===== config.mk =====
export PLATFORM = asap7
export DESIGN_NAME = ka_22bit_seq
export DESIGN_NICKNAME = d
export VERILOG_FILES = /design/src/rtl/ka_pkg.sv /design/src/rtl/KA_11bit.sv /design/src/rtl/ka22_accum.sv /design/src/rtl/ka_22bit_seq.sv
export SDC_FILE = /design/constraint.sdc
export NUM_CORES = 1
export LEC_CHECK = 0
export BUFFER_PORTS_ARGS = -buffer_cell BUFx2_ASAP7_75t_R
export CAP_MARGIN = 20
export CORE_ASPECT_RATIO = 1.5
export CORE_MARGIN = 3
export CORE_UTILIZATION = 45
export CORNER = BC
export DETAILED_ROUTE_END_ITERATION = 6
export PLACE_DENSITY_LB_ADDON = 0.25
export SLEW_MARGIN = 20
export SYNTH_ARGS = -nofsm -noshare
export SYNTH_HDL_FRONTEND = slang
export SYNTH_HIERARCHICAL = 1
export SYNTH_MINIMUM_KEEP_SIZE = 0
export SYNTH_SLANG_ARGS = --single-unit

===== constraint.sdc =====
# times in ps, capacitances in fF
create_clock -name clk -period 340 [get_ports clk]
set_input_delay 0 -clock clk [delete_from_list [all_inputs] [get_ports clk]]
set_output_delay 0 -clock clk [all_outputs]
set_load 1 [all_outputs]

===== src/rtl/ka_pkg.sv =====
// Shared widths, FSM state encoding and a carry-less reference multiply for the
// 22-bit sequential Karatsuba multiplier.
package ka_pkg;

  localparam int OP_W   = 22;
  localparam int HALF_W = 11;
  localparam int PROD_W = 2 * OP_W - 1;
  localparam int KP_W   = 2 * HALF_W - 1;

  typedef enum logic [2:0] {
    IDLE      = 3'd0,
    MUL_LO    = 3'd1,
    MUL_HI    = 3'd2,
    MUL_MID   = 3'd3,
    MUL_FLUSH = 3'd4,
    DONE      = 3'd5
  } ka_state_e;

  // Schoolbook GF(2)[x] product, for use as a golden reference only.
  function automatic logic [PROD_W-1:0] clmul_ref(input logic [OP_W-1:0] a,
                                                  input logic [OP_W-1:0] b);
    logic [PROD_W-1:0] r;
    r = '0;
    for (int i = 0; i < OP_W; i++) begin
      if (b[i]) r = r ^ ({{(PROD_W-OP_W){1'b0}}, a} << i);
    end
    return r;
  endfunction

endpackage


===== src/rtl/KA_11bit.sv =====
// Combinational 11x11-bit carry-less Karatsuba multiplier: one level split into
// a 6-bit low half and a 5-bit high half (zero-padded to 6 bits for the mid term).
module KA_11bit (
  input  logic [10:0] a,
  input  logic [10:0] b,
  output logic [20:0] p
);

  function automatic logic [10:0] clmul6(input logic [5:0] x, input logic [5:0] z);
    logic [10:0] r;
    r = '0;
    for (int i = 0; i < 6; i++) begin
      if (z[i]) r = r ^ ({5'b0, x} << i);
    end
    return r;
  endfunction

  logic [5:0]  a_lo, b_lo, a_hi, b_hi;
  logic [10:0] p_lo, p_hi, p_mid;
  logic [20:0] p_lo_ext, p_hi_ext, p_mid_ext;

  assign a_lo = a[5:0];
  assign b_lo = b[5:0];
  assign a_hi = {1'b0, a[10:6]};
  assign b_hi = {1'b0, b[10:6]};

  assign p_lo  = clmul6(a_lo, b_lo);
  assign p_hi  = clmul6(a_hi, b_hi);
  assign p_mid = clmul6(a_lo ^ a_hi, b_lo ^ b_hi);

  assign p_lo_ext  = {10'b0, p_lo};
  assign p_hi_ext  = {10'b0, p_hi};
  assign p_mid_ext = {10'b0, p_mid};

  // The 5-bit high half keeps p_hi within 9 bits, so p_hi<<12 never overflows bit 20.
  assign p = p_lo_ext ^ ((p_lo_ext ^ p_mid_ext ^ p_hi_ext) << 6) ^ (p_hi_ext << 12);

endmodule


===== src/rtl/ka22_accum.sv =====
// Product accumulator: XOR-folds each 21-bit partial product into a 43-bit acc
// according to which Karatsuba term it is. KA22_OUTREG_EN registers the core
// output first, so every fold lags its multiply state by one cycle.
module ka22_accum
  import ka_pkg::*;
(
  input  logic              clk,
  input  logic              rst,
  input  ka_state_e         state,
  input  logic [KP_W-1:0]   kp,
  input  logic              clear,
  output logic [PROD_W-1:0] acc
);

  ka_state_e         fold_state;
  logic [KP_W-1:0]   fold_kp;
  logic [PROD_W-1:0] kp_ext;
  logic [PROD_W-1:0] fold_term;

`ifdef KA22_OUTREG_EN
  always_ff @(posedge clk or posedge rst) begin
    if (rst) begin
      fold_state <= IDLE;
      fold_kp    <= '0;
    end else begin
      fold_state <= state;
      fold_kp    <= kp;
    end
  end
`else
  always_comb begin
    fold_state = state;
    fold_kp    = kp;
  end
`endif

  // NOTE: every combinational output gets a default before the case, so no path leaves it unassigned and no latch is inferred.
  always_comb begin
    kp_ext    = {{(PROD_W-KP_W){1'b0}}, fold_kp};
    fold_term = '0;
    case (fold_state)
      MUL_LO:  fold_term = kp_ext ^ (kp_ext << HALF_W);
      MUL_HI:  fold_term = (kp_ext << HALF_W) ^ (kp_ext << (2 * HALF_W));
      MUL_MID: fold_term = kp_ext << HALF_W;
      default: fold_term = '0;
    endcase
  end

  // NOTE: state registers use non-blocking assignments so every flop samples pre-edge values.
  always_ff @(posedge clk or posedge rst) begin
    if (rst)        acc <= '0;
    else if (clear) acc <= '0;
    else            acc <= acc ^ fold_term;
  end

endmodule


===== src/rtl/ka_22bit_seq.sv =====
// Sequential 22x22-bit carry-less Karatsuba multiplier sharing one KA_11bit over
// three cycles. Define KA22_OUTREG_EN to register the core output (one extra cycle).
module ka_22bit_seq
  import ka_pkg::*;
(
  input  logic              clk,
  input  logic              rst,
  input  logic              in_valid,
  output logic              in_ready,
  input  logic [OP_W-1:0]   a,
  input  logic [OP_W-1:0]   b,
  output logic              out_valid,
  input  logic              out_ready,
  output logic [PROD_W-1:0] y
);

  ka_state_e         state, state_next;
  logic [OP_W-1:0]   a_q, b_q;
  logic [HALF_W-1:0] ka_a, ka_b;
  logic [KP_W-1:0]   kp;
  logic [PROD_W-1:0] acc;
  logic              accept;

  assign in_ready  = (state == IDLE);
  assign out_valid = (state == DONE);
  assign accept    = in_valid && in_ready;
  // Gating by DONE guarantees a partially folded acc is never visible.
  assign y         = out_valid ? acc : '0;

  always_ff @(posedge clk or posedge rst) begin
    if (rst) state <= IDLE;
    else     state <= state_next;
  end

  // NOTE: the operand registers are plain flops, so they are reset along with the control state.
  always_ff @(posedge clk or posedge rst) begin
    if (rst) begin
      a_q <= '0;
      b_q <= '0;
    end else if (accept) begin
      a_q <= a;
      b_q <= b;
    end
  end

  always_comb begin
    state_next = state;
    case (state)
      IDLE:      if (accept) state_next = MUL_LO;
      MUL_LO:    state_next = MUL_HI;
      MUL_HI:    state_next = MUL_MID;
`ifdef KA22_OUTREG_EN
      MUL_MID:   state_next = MUL_FLUSH;
      MUL_FLUSH: state_next = DONE;
`else
      MUL_MID:   state_next = DONE;
`endif
      DONE:      if (out_ready) state_next = IDLE;
      default:   state_next = IDLE;
    endcase
  end

  // Operands are zero outside the multiply states to keep the core from toggling.
  always_comb begin
    ka_a = '0;
    ka_b = '0;
    case (state)
      MUL_LO: begin
        ka_a = a_q[HALF_W-1:0];
        ka_b = b_q[HALF_W-1:0];
      end
      MUL_HI: begin
        ka_a = a_q[OP_W-1:HALF_W];
        ka_b = b_q[OP_W-1:HALF_W];
      end
      MUL_MID: begin
        ka_a = a_q[HALF_W-1:0] ^ a_q[OP_W-1:HALF_W];
        ka_b = b_q[HALF_W-1:0] ^ b_q[OP_W-1:HALF_W];
      end
      default: begin
        ka_a = '0;
        ka_b = '0;
      end
    endcase
  end

  KA_11bit u_ka (
    .a (ka_a),
    .b (ka_b),
    .p (kp)
  );

  ka22_accum u_accum (
    .clk   (clk),
    .rst   (rst),
    .state (state),
    .kp    (kp),
    .clear (accept),
    .acc   (acc)
  );

endmodule

===== asap7_excerpts/config.mk =====
# Some lines of asap7/config.mk
# A value set with ?= is a default, which the design's own settings replace.
export DONT_USE_CELLS          = *x1p*_ASAP7* *xp*_ASAP7*
export DONT_USE_CELLS          += SDF* ICG*
export IO_PLACER_H             ?= M4
export IO_PLACER_V             ?= M5
export MIN_ROUTING_LAYER       ?= M2
export MIN_CLK_ROUTING_LAYER   ?= M4
export MAX_ROUTING_LAYER       ?= M7

===== asap7_excerpts/tech.lef =====
# Some lines of asap7/lef/asap7_tech_1x_201209.lef
LAYER M2
  TYPE ROUTING ;
  DIRECTION HORIZONTAL ;
  WIDTH 0.018 ;
  PITCH 0.045 0.036 ;
END M2
LAYER M3
  TYPE ROUTING ;
  DIRECTION VERTICAL ;
  PITCH 0.036 ;
  WIDTH 0.018 ;
END M3
LAYER M4
  TYPE ROUTING ;
  DIRECTION HORIZONTAL ;
  PITCH 0.048 ;
  WIDTH 0.024 ;
END M4
LAYER M5
  TYPE ROUTING ;
  DIRECTION VERTICAL ;
  PITCH 0.048 ;
  WIDTH 0.024 ;
END M5
LAYER M6
  TYPE ROUTING ;
  DIRECTION HORIZONTAL ;
  PITCH 0.064 ;
  WIDTH 0.032 ;
END M6
LAYER M7
  TYPE ROUTING ;
  DIRECTION VERTICAL ;
  PITCH 0.064 ;
  WIDTH 0.032 ;
  TYPE ROUTING ;
  DIRECTION VERTICAL ;
END M7
# Some lines of asap7/lef/asap7sc7p5t_28_R_1x_220121a.lef
SITE asap7sc7p5t
  CLASS CORE ;
  SIZE 0.054 BY 0.270 ;
END asap7sc7p5t

===== asap7_excerpts/setRC.tcl =====
# Some lines of asap7/setRC.tcl
# kohm/um and fF/um, for estimates until the routed wires are extracted.
set_layer_rc -layer M2 -resistance 4.62311E-02 -capacitance 1.84542E-01
set_layer_rc -layer M3 -resistance 3.63251E-02 -capacitance 1.53955E-01
set_layer_rc -layer M4 -resistance 2.03083E-02 -capacitance 1.89434E-01
set_layer_rc -layer M5 -resistance 1.93005E-02 -capacitance 1.71593E-01
set_layer_rc -layer M6 -resistance 1.18619E-02 -capacitance 1.76146E-01
set_layer_rc -layer M7 -resistance 1.25311E-02 -capacitance 1.47030E-01
set_wire_rc -signal -resistance 3.23151E-02 -capacitance 1.73323E-01
set_wire_rc -clock -resistance 5.13971E-02 -capacitance 1.44549E-01

===== asap7_excerpts/cells.lib =====
/* Excerpt of the cell library that the flow read, with its values unchanged. It holds, for a
   selection of cell families, the type with the most instances after synthesis of run 1. It also
   covers part of the worst setup path after synthesis of run 1. Delay tables are given for some
   arcs of that path, cut to the rows and columns near its slews and loads. Where several tables fit
   an arc's edges, the slowest sets its delay; tables that set no delay on this path are left out.
   Further tables are examples, with their first few index points only. All files have the units and
   conditions of the first. Other cells, attributes and tables are omitted. */
/* asap7/lib/NLDM/asap7sc7p5t_AO_RVT_FF_nldm_211120.lib.gz */
library (asap7sc7p5t_AO_RVT_FF_nldm_211120) {
  delay_model : table_lookup;
  capacitive_load_unit (1,ff);
  leakage_power_unit : "1pW";
  time_unit : "1ps";
  voltage_unit : "1V";
  nom_temperature : 0;
  nom_voltage : 0.77;
  operating_conditions (PVT_0P77V_0C) {
    process : 1;
    temperature : 0;
    voltage : 0.77;
  }
  lu_table_template (delay_template_7x7_x1) {
    variable_1 : input_net_transition;
    variable_2 : total_output_net_capacitance;
  }
  cell (AO21x1_ASAP7_75t_R) {
    area : 0.08748;
    pin (Y) {
      direction : output;
      function : "(A1 * A2) + (B)";
      timing () {
        related_pin : "A1";
        timing_sense : positive_unate;
        timing_type : combinational;
        cell_rise (delay_template_7x7_x1) {
          index_1 ("10, 20");
          index_2 ("0.72, 1.44");
          values ( \
            "13.1817, 15.4555", \
            "14.6324, 16.9478" \
          );
        }
      }
    }
    pin (A1) {
      direction : input;
      capacitance : 0.620008;
    }
    pin (A2) {
      direction : input;
      capacitance : 0.634173;
    }
    pin (B) {
      direction : input;
      capacitance : 0.634463;
    }
  }
}
/* asap7/lib/NLDM/asap7sc7p5t_INVBUF_RVT_FF_nldm_220122.lib.gz */
library (asap7sc7p5t_INVBUF_RVT_FF_nldm_211120) {
  lu_table_template (delay_template_7x7_x1) {
    variable_1 : input_net_transition;
    variable_2 : total_output_net_capacitance;
  }
  cell (INVx1_ASAP7_75t_R) {
    area : 0.04374;
    leakage_power () {
      value : 32.6162;
    }
    pin (Y) {
      direction : output;
      function : "!A";
    }
    pin (A) {
      direction : input;
      capacitance : 0.683716;
    }
  }
  cell (INVx4_ASAP7_75t_R) {
    area : 0.08748;
    pin (Y) {
      direction : output;
      function : "!A";
      timing () {
        related_pin : "A";
        timing_sense : negative_unate;
        timing_type : combinational;
        cell_fall (delay_template_7x7_x1) {
          index_1 ("5, 10, 20");
          index_2 ("2.88, 5.76, 11.52");
          values ( \
            "4.56909, 6.31053, 9.6692", \
            "5.67323, 7.83062, 11.2904", \
            "7.1301, 9.94438, 14.2799" \
          );
        }
      }
    }
    pin (A) {
      direction : input;
      capacitance : 2.5933;
    }
  }
}
/* asap7/lib/NLDM/asap7sc7p5t_OA_RVT_FF_nldm_211120.lib.gz */
library (asap7sc7p5t_OA_RVT_FF_nldm_211120) {
  lu_table_template (delay_template_7x7_x1) {
    variable_1 : input_net_transition;
    variable_2 : total_output_net_capacitance;
  }
  cell (OA211x2_ASAP7_75t_R) {
    area : 0.11664;
    pin (Y) {
      direction : output;
      function : "(A1 * B * C) + (A2 * B * C)";
      timing () {
        related_pin : "C";
        timing_sense : positive_unate;
        timing_type : combinational;
        when : "(A1 * A2 * B)";
        cell_fall (delay_template_7x7_x1) {
          index_1 ("10, 20, 40");
          index_2 ("1.44, 2.88");
          values ( \
            "28.6706, 31.5883", \
            "31.9513, 34.8739", \
            "39.046, 41.9706" \
          );
        }
      }
    }
    pin (A1) {
      direction : input;
      capacitance : 0.541166;
    }
    pin (A2) {
      direction : input;
      capacitance : 0.570419;
    }
    pin (B) {
      direction : input;
      capacitance : 0.437017;
    }
    pin (C) {
      direction : input;
      capacitance : 0.447261;
    }
  }
  cell (OA21x2_ASAP7_75t_R) {
    area : 0.10206;
    leakage_power () {
      value : 118.393;
    }
    pin (Y) {
      direction : output;
      function : "(A1 * B) + (A2 * B)";
    }
    pin (A1) {
      direction : input;
      capacitance : 0.618357;
    }
    pin (A2) {
      direction : input;
      capacitance : 0.64849;
    }
    pin (B) {
      direction : input;
      capacitance : 0.636321;
    }
  }
}
/* asap7/lib/NLDM/asap7sc7p5t_SIMPLE_RVT_FF_nldm_211120.lib.gz */
library (asap7sc7p5t_SIMPLE_RVT_FF_nldm_250407) {
  power_lut_template (power_template_7x7) {
    variable_1 : input_transition_time;
    variable_2 : total_output_net_capacitance;
  }
  cell (AND2x2_ASAP7_75t_R) {
    area : 0.08748;
    cell_leakage_power : 91.3895;
    leakage_power () {
      value : 91.3895;
    }
    pin (Y) {
      direction : output;
      function : "(A * B)";
    }
    pin (A) {
      direction : input;
      capacitance : 0.565527;
    }
    pin (B) {
      direction : input;
      capacitance : 0.577011;
    }
  }
  cell (XNOR2x2_ASAP7_75t_R) {
    area : 0.16038;
    cell_leakage_power : 154.365;
    leakage_power () {
      value : 154.365;
    }
    pin (Y) {
      direction : output;
      function : "(A * B) + (!A * !B)";
      internal_power () {
        related_pin : "B";
        rise_power (power_template_7x7) {
          index_1 ("5, 10, 20");
          index_2 ("1.44, 2.88");
          values ( \
            "1.28126, 1.30148", \
            "1.26902, 1.28803", \
            "1.2616, 1.28099" \
          );
        }
      }
    }
    pin (A) {
      direction : input;
      capacitance : 1.08224;
    }
    pin (B) {
      direction : input;
      capacitance : 1.01434;
    }
  }
}
/* asap7/lib/NLDM/asap7sc7p5t_SEQ_RVT_FF_nldm_220123.lib */
library (asap7sc7p5t_SEQ_RVT_FF_nldm_220123) {
  lu_table_template (delay_template_7x7) {
    variable_1 : input_net_transition;
    variable_2 : total_output_net_capacitance;
  }
  power_lut_template (passive_power_template_7x1) {
    variable_1 : input_transition_time;
  }
  cell (DFFASRHQNx1_ASAP7_75t_R) {
    area : 0.37908;
    leakage_power () {
      value : 190.671;
    }
    pin (QN) {
      direction : output;
      function : "IQN";
      timing () {
        related_pin : "CLK";
        timing_sense : non_unate;
        timing_type : rising_edge;
        cell_rise (delay_template_7x7) {
          index_1 ("5, 10, 20");
          index_2 ("0.72, 1.44");
          values ( \
            "36.9439, 40.4758", \
            "38.459, 42.001", \
            "41.1668, 44.7092" \
          );
        }
      }
    }
    pin (CLK) {
      direction : input;
      capacitance : 0.503152;
      internal_power () {
        when : "(!D * !RESETN * !SETN * !QN)";
        rise_power (passive_power_template_7x1) {
          index_1 ("5, 10, 20");
          values ( \
            "0.3345, 0.32966, 0.324972" \
          );
        }
      }
    }
    pin (D) {
      direction : input;
      capacitance : 0.623429;
    }
    pin (RESETN) {
      direction : input;
      capacitance : 0.802909;
    }
    pin (SETN) {
      direction : input;
      capacitance : 1.16446;
    }
    ff (IQN,IQNN) {
      clear : "!SETN";
      clocked_on : "CLK";
      next_state : "!D";
      preset : "!RESETN";
    }
  }
}

Cells and area after synthesis of run 1, for the excerpt's cell types
Cells by type: AND2x2 (number 124, area 10.848 µm²); INVx1 (number 112, area 4.899 µm²); DFFASRHQNx1 (number 90, area 34.117 µm²); XNOR2x2 (number 76, area 12.189 µm²); OA21x2 (number 68, area 6.940 µm²); OA211x2 (number 45, area 5.249 µm²); AO21x1 (number 11, area 0.962 µm²); INVx4 (number 1, area 0.087 µm²); other types (24) (number 350, area 37.471 µm²); all cells (number 877, area 112.762 µm²).

Worst setup path after synthesis of run 1, arc by arc
Ideal clock, no wire load.

Kind: flip-flop to flip-flop. Clock arrival at the launching flip-flop: 0.0 ps.

Arcs: DFFASRHQNx1 (arc CLK->QN, edge in and out rise->rise, input slew 0.0 ps, output load 0.69 fF, cell delay 35.3 ps); BUFx3 (arc A->Y, edge in and out rise->rise, input slew 13.3 ps, output load 7.72 fF, cell delay 20.4 ps); INVx4 (arc A->Y, edge in and out rise->fall, input slew 18.6 ps, output load 3.52 fF, cell delay 7.5 ps); BUFx2 (arc A->Y, edge in and out fall->fall, input slew 8.9 ps, output load 9.18 fF, cell delay 24.8 ps); OA211x2 (arc C->Y, edge in and out fall->fall, input slew 25.5 ps, output load 0.62 fF, cell delay 32.2 ps); OA21x2 (arc A1->Y, edge in and out fall->fall, input slew 9.2 ps, output load 4.43 fF, cell delay 22.6 ps); XOR2x2 (arc B->Y, edge in and out fall->rise, input slew 15.4 ps, output load 3.96 fF, cell delay 31.3 ps); AND2x2 (arc B->Y, edge in and out rise->rise, input slew 16.4 ps, output load 1.01 fF, cell delay 17.0 ps); XNOR2x2 (arc B->Y, edge in and out rise->rise, input slew 7.4 ps, output load 1.68 fF, cell delay 21.4 ps); XNOR2x1 (arc B->Y, edge in and out rise->rise, input slew 9.6 ps, output load 1.68 fF, cell delay 17.0 ps); XNOR2x1 (arc B->Y, edge in and out rise->rise, input slew 17.8 ps, output load 1.68 fF, cell delay 18.5 ps); XNOR2x1 (arc B->Y, edge in and out rise->rise, input slew 17.8 ps, output load 2.37 fF, cell delay 19.6 ps); XNOR2x2 (arc A->Y, edge in and out rise->fall, input slew 20.7 ps, output load 1.26 fF, cell delay 28.0 ps); OR4x1 (arc D->Y, edge in and out fall->fall, input slew 8.2 ps, output load 1.65 fF, cell delay 29.5 ps); NAND2x1 (arc A->Y, edge in and out fall->rise, input slew 14.8 ps, output load 0.62 fF, cell delay 10.5 ps); AO21x1 (arc A1->Y, edge in and out rise->rise, input slew 10.9 ps, output load 0.62 fF, cell delay 13.0 ps).

Data arrival time: 348.6 ps. Required time: 325.3 ps. Slack: -23.3 ps.

==> key figures, run 1 <==
Floorplan
  – Die X: 18.9 um
  – # IOs: 93
  – Initial Util: 0.464
  – Die Y: 25.4 um
  – Die area: 480 sq um
  – Row count: 70
  – Core Region: 243 sq um

Clock tree
  – Root Buffer: BUFx4
  – Clock latency at the later pin of the worst-skew pair: 52 ps
  – H-tree Lvls: 3
  – CTS buffer count: 9
  – CTS tree: built
  – Max clock buf depth: 2
  – Clock transition at path regs: 23 ps
  – Clk sinks: 90

STA
  – Final WS setup: -20.9 ps
  – Hold_ws: 2.58 ps
  – Final Max Tran Viols: 0
  – Fmax: 2770 MHz
  – Least-Margin Pin Slew: 184 ps
  – Final setup violation count: 30
  – Rel. slew slack: 0.426
  – Fin crit share: 1.06
  – Final critical-path required period: 361 ps
  – Clock Skews: 4.54 ps
  – Hold Fails Final Rpt: 0
  – Post-route setup TNS: -424 ps
  – RSZ-0062 raised after global routing: yes

Detailed routing
  – Routed Antenna Nets: 0
  – DR WL/cell: 2.04 um
  – Top sig layer: M5
  – WL M3: 1600 um
  – Vias/cell: 6.32
  – WL M2: 917 um
  – Initial DRC Count: 153
  – Drt drc: 0
  – Total number of vias: 8,927
  – First-pass DRT Iterations: 3
  – WL M4: 302 um
  – WL final: 2880 um

Setup path
  – WP data required: 378 ps
  – CP Max Fanout: 6
  – Flop-to-flop setup slack: -21 ps
  – CP max stage cell: DFFASRHQNx1
  – Critical path arrival: 399 ps
  – Worst Setup EP: u_accum/acc[23]
  – Crit. End Element: flop
  – CP startpoint kind: flop
  – Critical Path Stages: 14
  – Slowest Stage Delay on Critical Path: 53 ps
  – Worst Path Buf+Inv: 2
  – Worst reg-to-reg path cell count: 14
  – Critical path's top delay family: XOR/XNOR gates
  – Reg2reg start: state[1]
  – Worst path cell trace: BUFx6f -> BUFx6f -> OA211x2 -> OA21x2 -> XOR2x2 -> AND2x2 -> XNOR2x2 -> XNOR2x1 -> XNOR2x1 -> XNOR2x1 -> XNOR2x2 -> OR4x1 -> NAND2x1 -> AO21x1
  – Crit Path Category: reg2reg
  – Critical path startpoint: state[1]
  – Cell mode on critical path: XNOR2x1
  – Reg-to-Reg End: u_accum/acc[23]

Logic synthesis
  – Yosys warning total: 34
  – Top cells by count, synth: AND2x2, INVx1, DFFASRHQNx1
  – Share of the synthesized area in the top cell type: 0.303
  – Post-synth cell types: 32
  – Ys flop type: DFFASRHQNx1
  – Asr flop ratio synth: 1.00
  – Cell with the most instances after synthesis: AND2x2
  – Ranking of synthesized cells by area: DFFASRHQNx1, XNOR2x2, AND2x2
  – Synth Cell Area: 113 sq um
  – Synth Instances: 877
  – Proportion of synthesized chip area in sequential cells: 0.303
  – Syn_area_per_cell: 0.129 sq um
  – Number of synthesized register bits: 90
  – Cell taking the most area after synthesis: DFFASRHQNx1

Place
  – Port-buffer cells: 92
  – DP Worst Slack: -16.9 ps
  – Placer Congestion: 0.569
  – Post-DP HPWL: 2050 um

Final layout
  – Share of post-route cells with drive strength above 1: 0.594
  – N_diodes: 0
  – Fill cells: 1,258
  – # nets final: 1,315
  – Area grow syn2layout: 28.4%

Worst hold path
  – Min-Delay Path Class: in2async

Global routing
  – Total GRT Usage: 0.0718
  – Pin count of the biggest net entering global routing: 46
  – GRT overflow: 0
  – Vias in the first global route: 8,282
  – First-pass GRT wire length: 4420 um

Run
  – Max-Cap Viols: 0

Run status
  – Status: complete, but fails checks
  – Failing checks: setup timing
tightest hold or removal path: cells and delay by family:
kind | cells | cell delay [ps]
buffers and inverters | 6 | 77
registers in the layout (all words and copies together) (netlist names):
name / cells
u_accum/acc: 43
a_q: 22
b_q: 22
state: 3
kinds of logic after synthesis:
kind of cell | count (synthesis) | share of synthesized area
compound gates | 137 | 0.130
xor+xnor | 134 | 0.197
buf+inv | 179 | 0.0987
flops | 90 | 0.303
other cells | 2 | 0.000776
simple gates | 335 | 0.271
how the worst min path moves through the flow:
stage	cells after the start	slack (ps)	end	start
after detailed placement	2	16	b_q[3]	b[3]
after CTS	6	4	b_q[12]	rst
after floorplan	1	5	a_q[0]	a[0]
after global placement	2	16	a_q[0]	a[0]
final	6	3	b_q[12]	rst
after global routing	6	3	b_q[12]	rst
routing by layer:
layer,GRT usage,vias to the layer above
M1,-,3446
M2,0.130,4936
M3,0.169,492
M4,0.0294,53
M5,0.0148,0
M6,0,0
M7,0,-
stage by stage:
stage	std cells	area, sq um	utilization
6_report	1412	145	0.596
5_1_grt	1412	145	0.596
4_1_cts	1411	145	0.595
3_5_place_dp	1195	128	0.525
3_3_place_gp	1195	128	0.525
2_1_floorplan	965	117	-
cell usage in the layout (no fill, tap or decap):
cell and n:
BUFx2 281, AND2x2 118, INVx1 112, DFFASRHQNx1 90, TIEHIx1 90, XNOR2x2 76
OA21x2 68, BUFx3 51, XNOR2x1 46, AND3x1 45, OA211x2 45, OR2x2 44
AND4x1 41, NAND2x1 31, OR4x1 22, OR3x1 19, BUFx6f 16, AND2x4 12
AO21x1 11, AO21x2 10, BUFx4 9, XOR2x2 7, INVx3 6, XOR2x1 5
INVx5 3, INVx4 2, NOR2x1 2, BUFx8 2, INVx2 2, AO32x1 1
BUFx4f 1, BUFx12f 1, AO22x1 1, AOI221x1 1, NAND2x2 1
cell type report:
| cell class | instances | area (sq um) | share of cell area |
|---|---|---|---|
| clock buffers | 13 | 1.41 | 0.00976 |
| clock inverters | 3 | 0.277 | 0.00191 |
| inverters | 119 | 5.45 | 0.0376 |
| multi-input cells | 606 | 67.8 | 0.468 |
| flip-flops and latches | 90 | 34.1 | 0.236 |
| well taps | 140 | 4.08 | 0.0282 |
| tie cells | 90 | 3.94 | 0.0272 |
| repair buffers | 348 | 27.5 | 0.190 |
| repair inverters | 3 | 0.204 | 0.00141 |
what timing repair did:
| item | in CTS | in global routing |
|---|---|---|
| gates resized for setup | 15 | 5 |
| hold endpoints to repair | 83 | 0 |
| hold buffers | 186 | 0 |
| setup buffers | 9 | 1 |
| setup endpoints to repair | 30 | 32 |
| gates cloned | 5 | 0 |
| pin swaps | 26 | 33 |
Power of run 1 is left out: the tool's default activity adds up to more than one toggle a clock period on the data nets, which glitch-free logic cannot reach.
==> inputs of run 2 (changes only) <==
--- a/config.mk
+++ b/config.mk
@@ -7,7 +7,7 @@
 export LEC_CHECK = 0
 export BUFFER_PORTS_ARGS = -buffer_cell BUFx2_ASAP7_75t_R
 export CAP_MARGIN = 20
-export CORE_ASPECT_RATIO = 1.5
+export CORE_ASPECT_RATIO = 2
 export CORE_MARGIN = 3
 export CORE_UTILIZATION = 45
 export CORNER = BC
==> constraint.sdc (replaced) <==
# times in ps, capacitances in fF
create_clock -name clk -period 380 [get_ports clk]
set_input_delay 0 -clock clk [delete_from_list [all_inputs] [get_ports clk]]
set_output_delay 0 -clock clk [all_outputs]
set_load 1 [all_outputs]
==> run 2 against run 1 <==
  * The run now ends clean
  * Clock skew shrank 1.7 ps
  * Sequential share of layout area grew 1.3 points
  * Hold slack lost 1.3 ps
  * Non-clock buffer count shrank 100
==> key figures, run 2 (synthesized netlist as in run 1, its figures left out) <==
Setup path
  – CP Max Fanout: 27 (+21)
  – Critical path arrival: 405 ps (+6 ps)
  – Crit Path Category: reg2reg
  – Crit. End Element: flop
  – WP data required: 411 ps (+32 ps)
  – CP startpoint kind: flop

Detailed routing
  – Total number of vias: 8,188 (-8.3%)
  – Routed Antenna Nets: 0 (unchanged)
  – Vias/cell: 6.14 (-2.8%)
  – Initial DRC Count: 146 (-4.6%)
  – WL M4: 255 um (-16%)
  – First-pass DRT Iterations: 4 (+1)
  – WL M3: 1520 um (-5.4%)
  – WL M2: 829 um (-9.6%)
  – DR WL/cell: 1.99 um (-2.4%)
  – WL final: 2660 um (-7.8%)
  – Top sig layer: M5
  – Drt drc: 0 (unchanged)

Final layout
  – N_diodes: 0 (unchanged)
  – Max FFs per register: 43 (unchanged)
  – Final core occ: 0.556 (-0.0398)
  – Most common cell after layout, fill and taps aside: BUFx2
  – Fill cells: 1,338 (+6.4%)
  – Most flops, register: u_accum/acc
  – Area grow syn2layout: 21.5%
  – Top flop regs: u_accum/acc (43), a_q (22), b_q (22)
  – Share of post-route cells with drive strength above 1: 0.557 (-0.0367)
  – Most frequent cells in the layout: BUFx2, AND2x2, INVx1
  – # nets final: 1,212 (-7.8%)

Worst hold path
  – Min-Delay Path Class: in2async

STA
  – Final WS setup: 5.71 ps (+26.6 ps)
  – RSZ-0062 raised after global routing: no
  – Rel. slew slack: 0.500 (+0.0742)
  – Post-route setup TNS: 0 ps (+424 ps)
  – Fin crit share: 0.985 (-0.0763)
  – Clock Skews: 2.88 ps (-1.66 ps)
  – Final critical-path required period: 374 ps (+13.4 ps)
  – Hold Fails Final Rpt: 0 (unchanged)
  – Least-Margin Pin Slew: 160 ps (-23.7 ps)
  – Fmax: 2670 MHz (-3.6%)
  – Final setup violation count: 0 (-100%)
  – Final Max Tran Viols: 0 (unchanged)

Floorplan
  – # IOs: 93 (unchanged)
  – Die Y: 28.4 um (+12%)
  – Core Region: 246 sq um (+1.4%)
  – Die X: 17.2 um (-9.1%)
  – Row count: 82 (+17%)
  – Die area: 488 sq um (+1.6%)
  – Initial Util: 0.458 (-0.00637)

Place
  – Placer Congestion: 0.555 (-2.4%)
  – Port-buffer cells: 92 (unchanged)
  – DP Worst Slack: 11.6 ps (+28.5 ps)
  – Post-DP HPWL: 2020 um (-1.1%)

Clock tree
  – CTS tree: built
  – Max clock buf depth: 2 (unchanged)
  – Root Buffer: BUFx8
  – H-tree Lvls: 3 (unchanged)
  – Clock latency at the later pin of the worst-skew pair: 44 ps (-8 ps)
  – Clk sinks: 90 (unchanged)
  – CTS buffer count: 9 (unchanged)
  – Post-CTS setup buffers: 0 (-9)
  – Clock transition at path regs: 15 ps (-8 ps)

Global routing
  – Pin count of the biggest net entering global routing: 47 (+2.2%)
  – Vias in the first global route: 7,705 (-7.0%)
  – GRT overflow: 0 (unchanged)
  – Total GRT Usage: 0.0652 (-0.00656)
  – First-pass GRT wire length: 4070 um (-8.0%)

Run status
  – Status: complete, no violations

Run
  – Max-Cap Viols: 0 (unchanged)
## run 2: cell types whose count changed in the layout (fill, tap and decap cells not counted), sizes merged
cell     before  now
CKINVDC       0    3
BUF         361  257
INV         125  123
## run 2: layout make-up
class | instances | area, sq um | share of cell area
clock inverters | 7 | 1.34 | 0.00979
multi-input cells | 606 | 67.4 | 0.492
flip-flops and latches | 90 | 34.1 | 0.249
well taps | 164 | 4.78 | 0.0349
clock buffers | 9 | 1.57 | 0.0115
inverters | 119 | 5.44 | 0.0397
tie cells | 90 | 3.94 | 0.0287
repair buffers | 248 | 18.4 | 0.134
## run 2: per-stage QoR
step	instances	hold WS, ps	cell area (sq um)
2_1_floorplan	965	4.88	117
3_3_place_gp	1179	16.4	124
3_5_place_dp	1179	16.5	124
4_1_cts	1333	1.47	137
5_1_grt	1333	0.680	137
6_report	1333	1.29	137
## run 2: worst paths after layout
check,from,endpoint,slack (ps),cells after the start
max in group asynchronous,rst,u_accum/acc[15],297,4
max reg2reg,state[1],u_accum/acc[23],6,13
min in group clk,a[14],a_q[14],4,5
max,state[1],u_accum/acc[23],6,13
min reg2reg,u_accum/acc[23],u_accum/acc[23],58,2
min,rst,u_accum/acc[0],1,3
## run 2: metal layers
| metal | vias to the layer above | track usage |
|---|---|---|
| M1 | 3241 | - |
| M2 | 4550 | 0.113 |
| M3 | 363 | 0.156 |
| M4 | 34 | 0.0288 |
| M5 | 0 | 0.0148 |
| M6 | 0 | 0 |
| M7 | - | 0 |
## run 2: timing repair
item | CTS | global route
setup endpoints to repair | 0 | 2
gates resized for setup | 0 | 1
hold buffers | 138 | 0
hold endpoints to repair | 93 | 0
## run 2: worst max-delay path, stage by stage (launching register included)
cell and delay [ps]:
DFFASRHQNx1 51, BUFx4f 27, OA211x2 32, OA21x2 25
XOR2x2 33, AND2x2 18, XNOR2x2 22, XNOR2x1 17
XNOR2x1 19, XNOR2x1 20, XNOR2x2 29, OR4x1 31
NAND2x1 12, AO21x1 13
Power of run 2 is left out for the same reason.
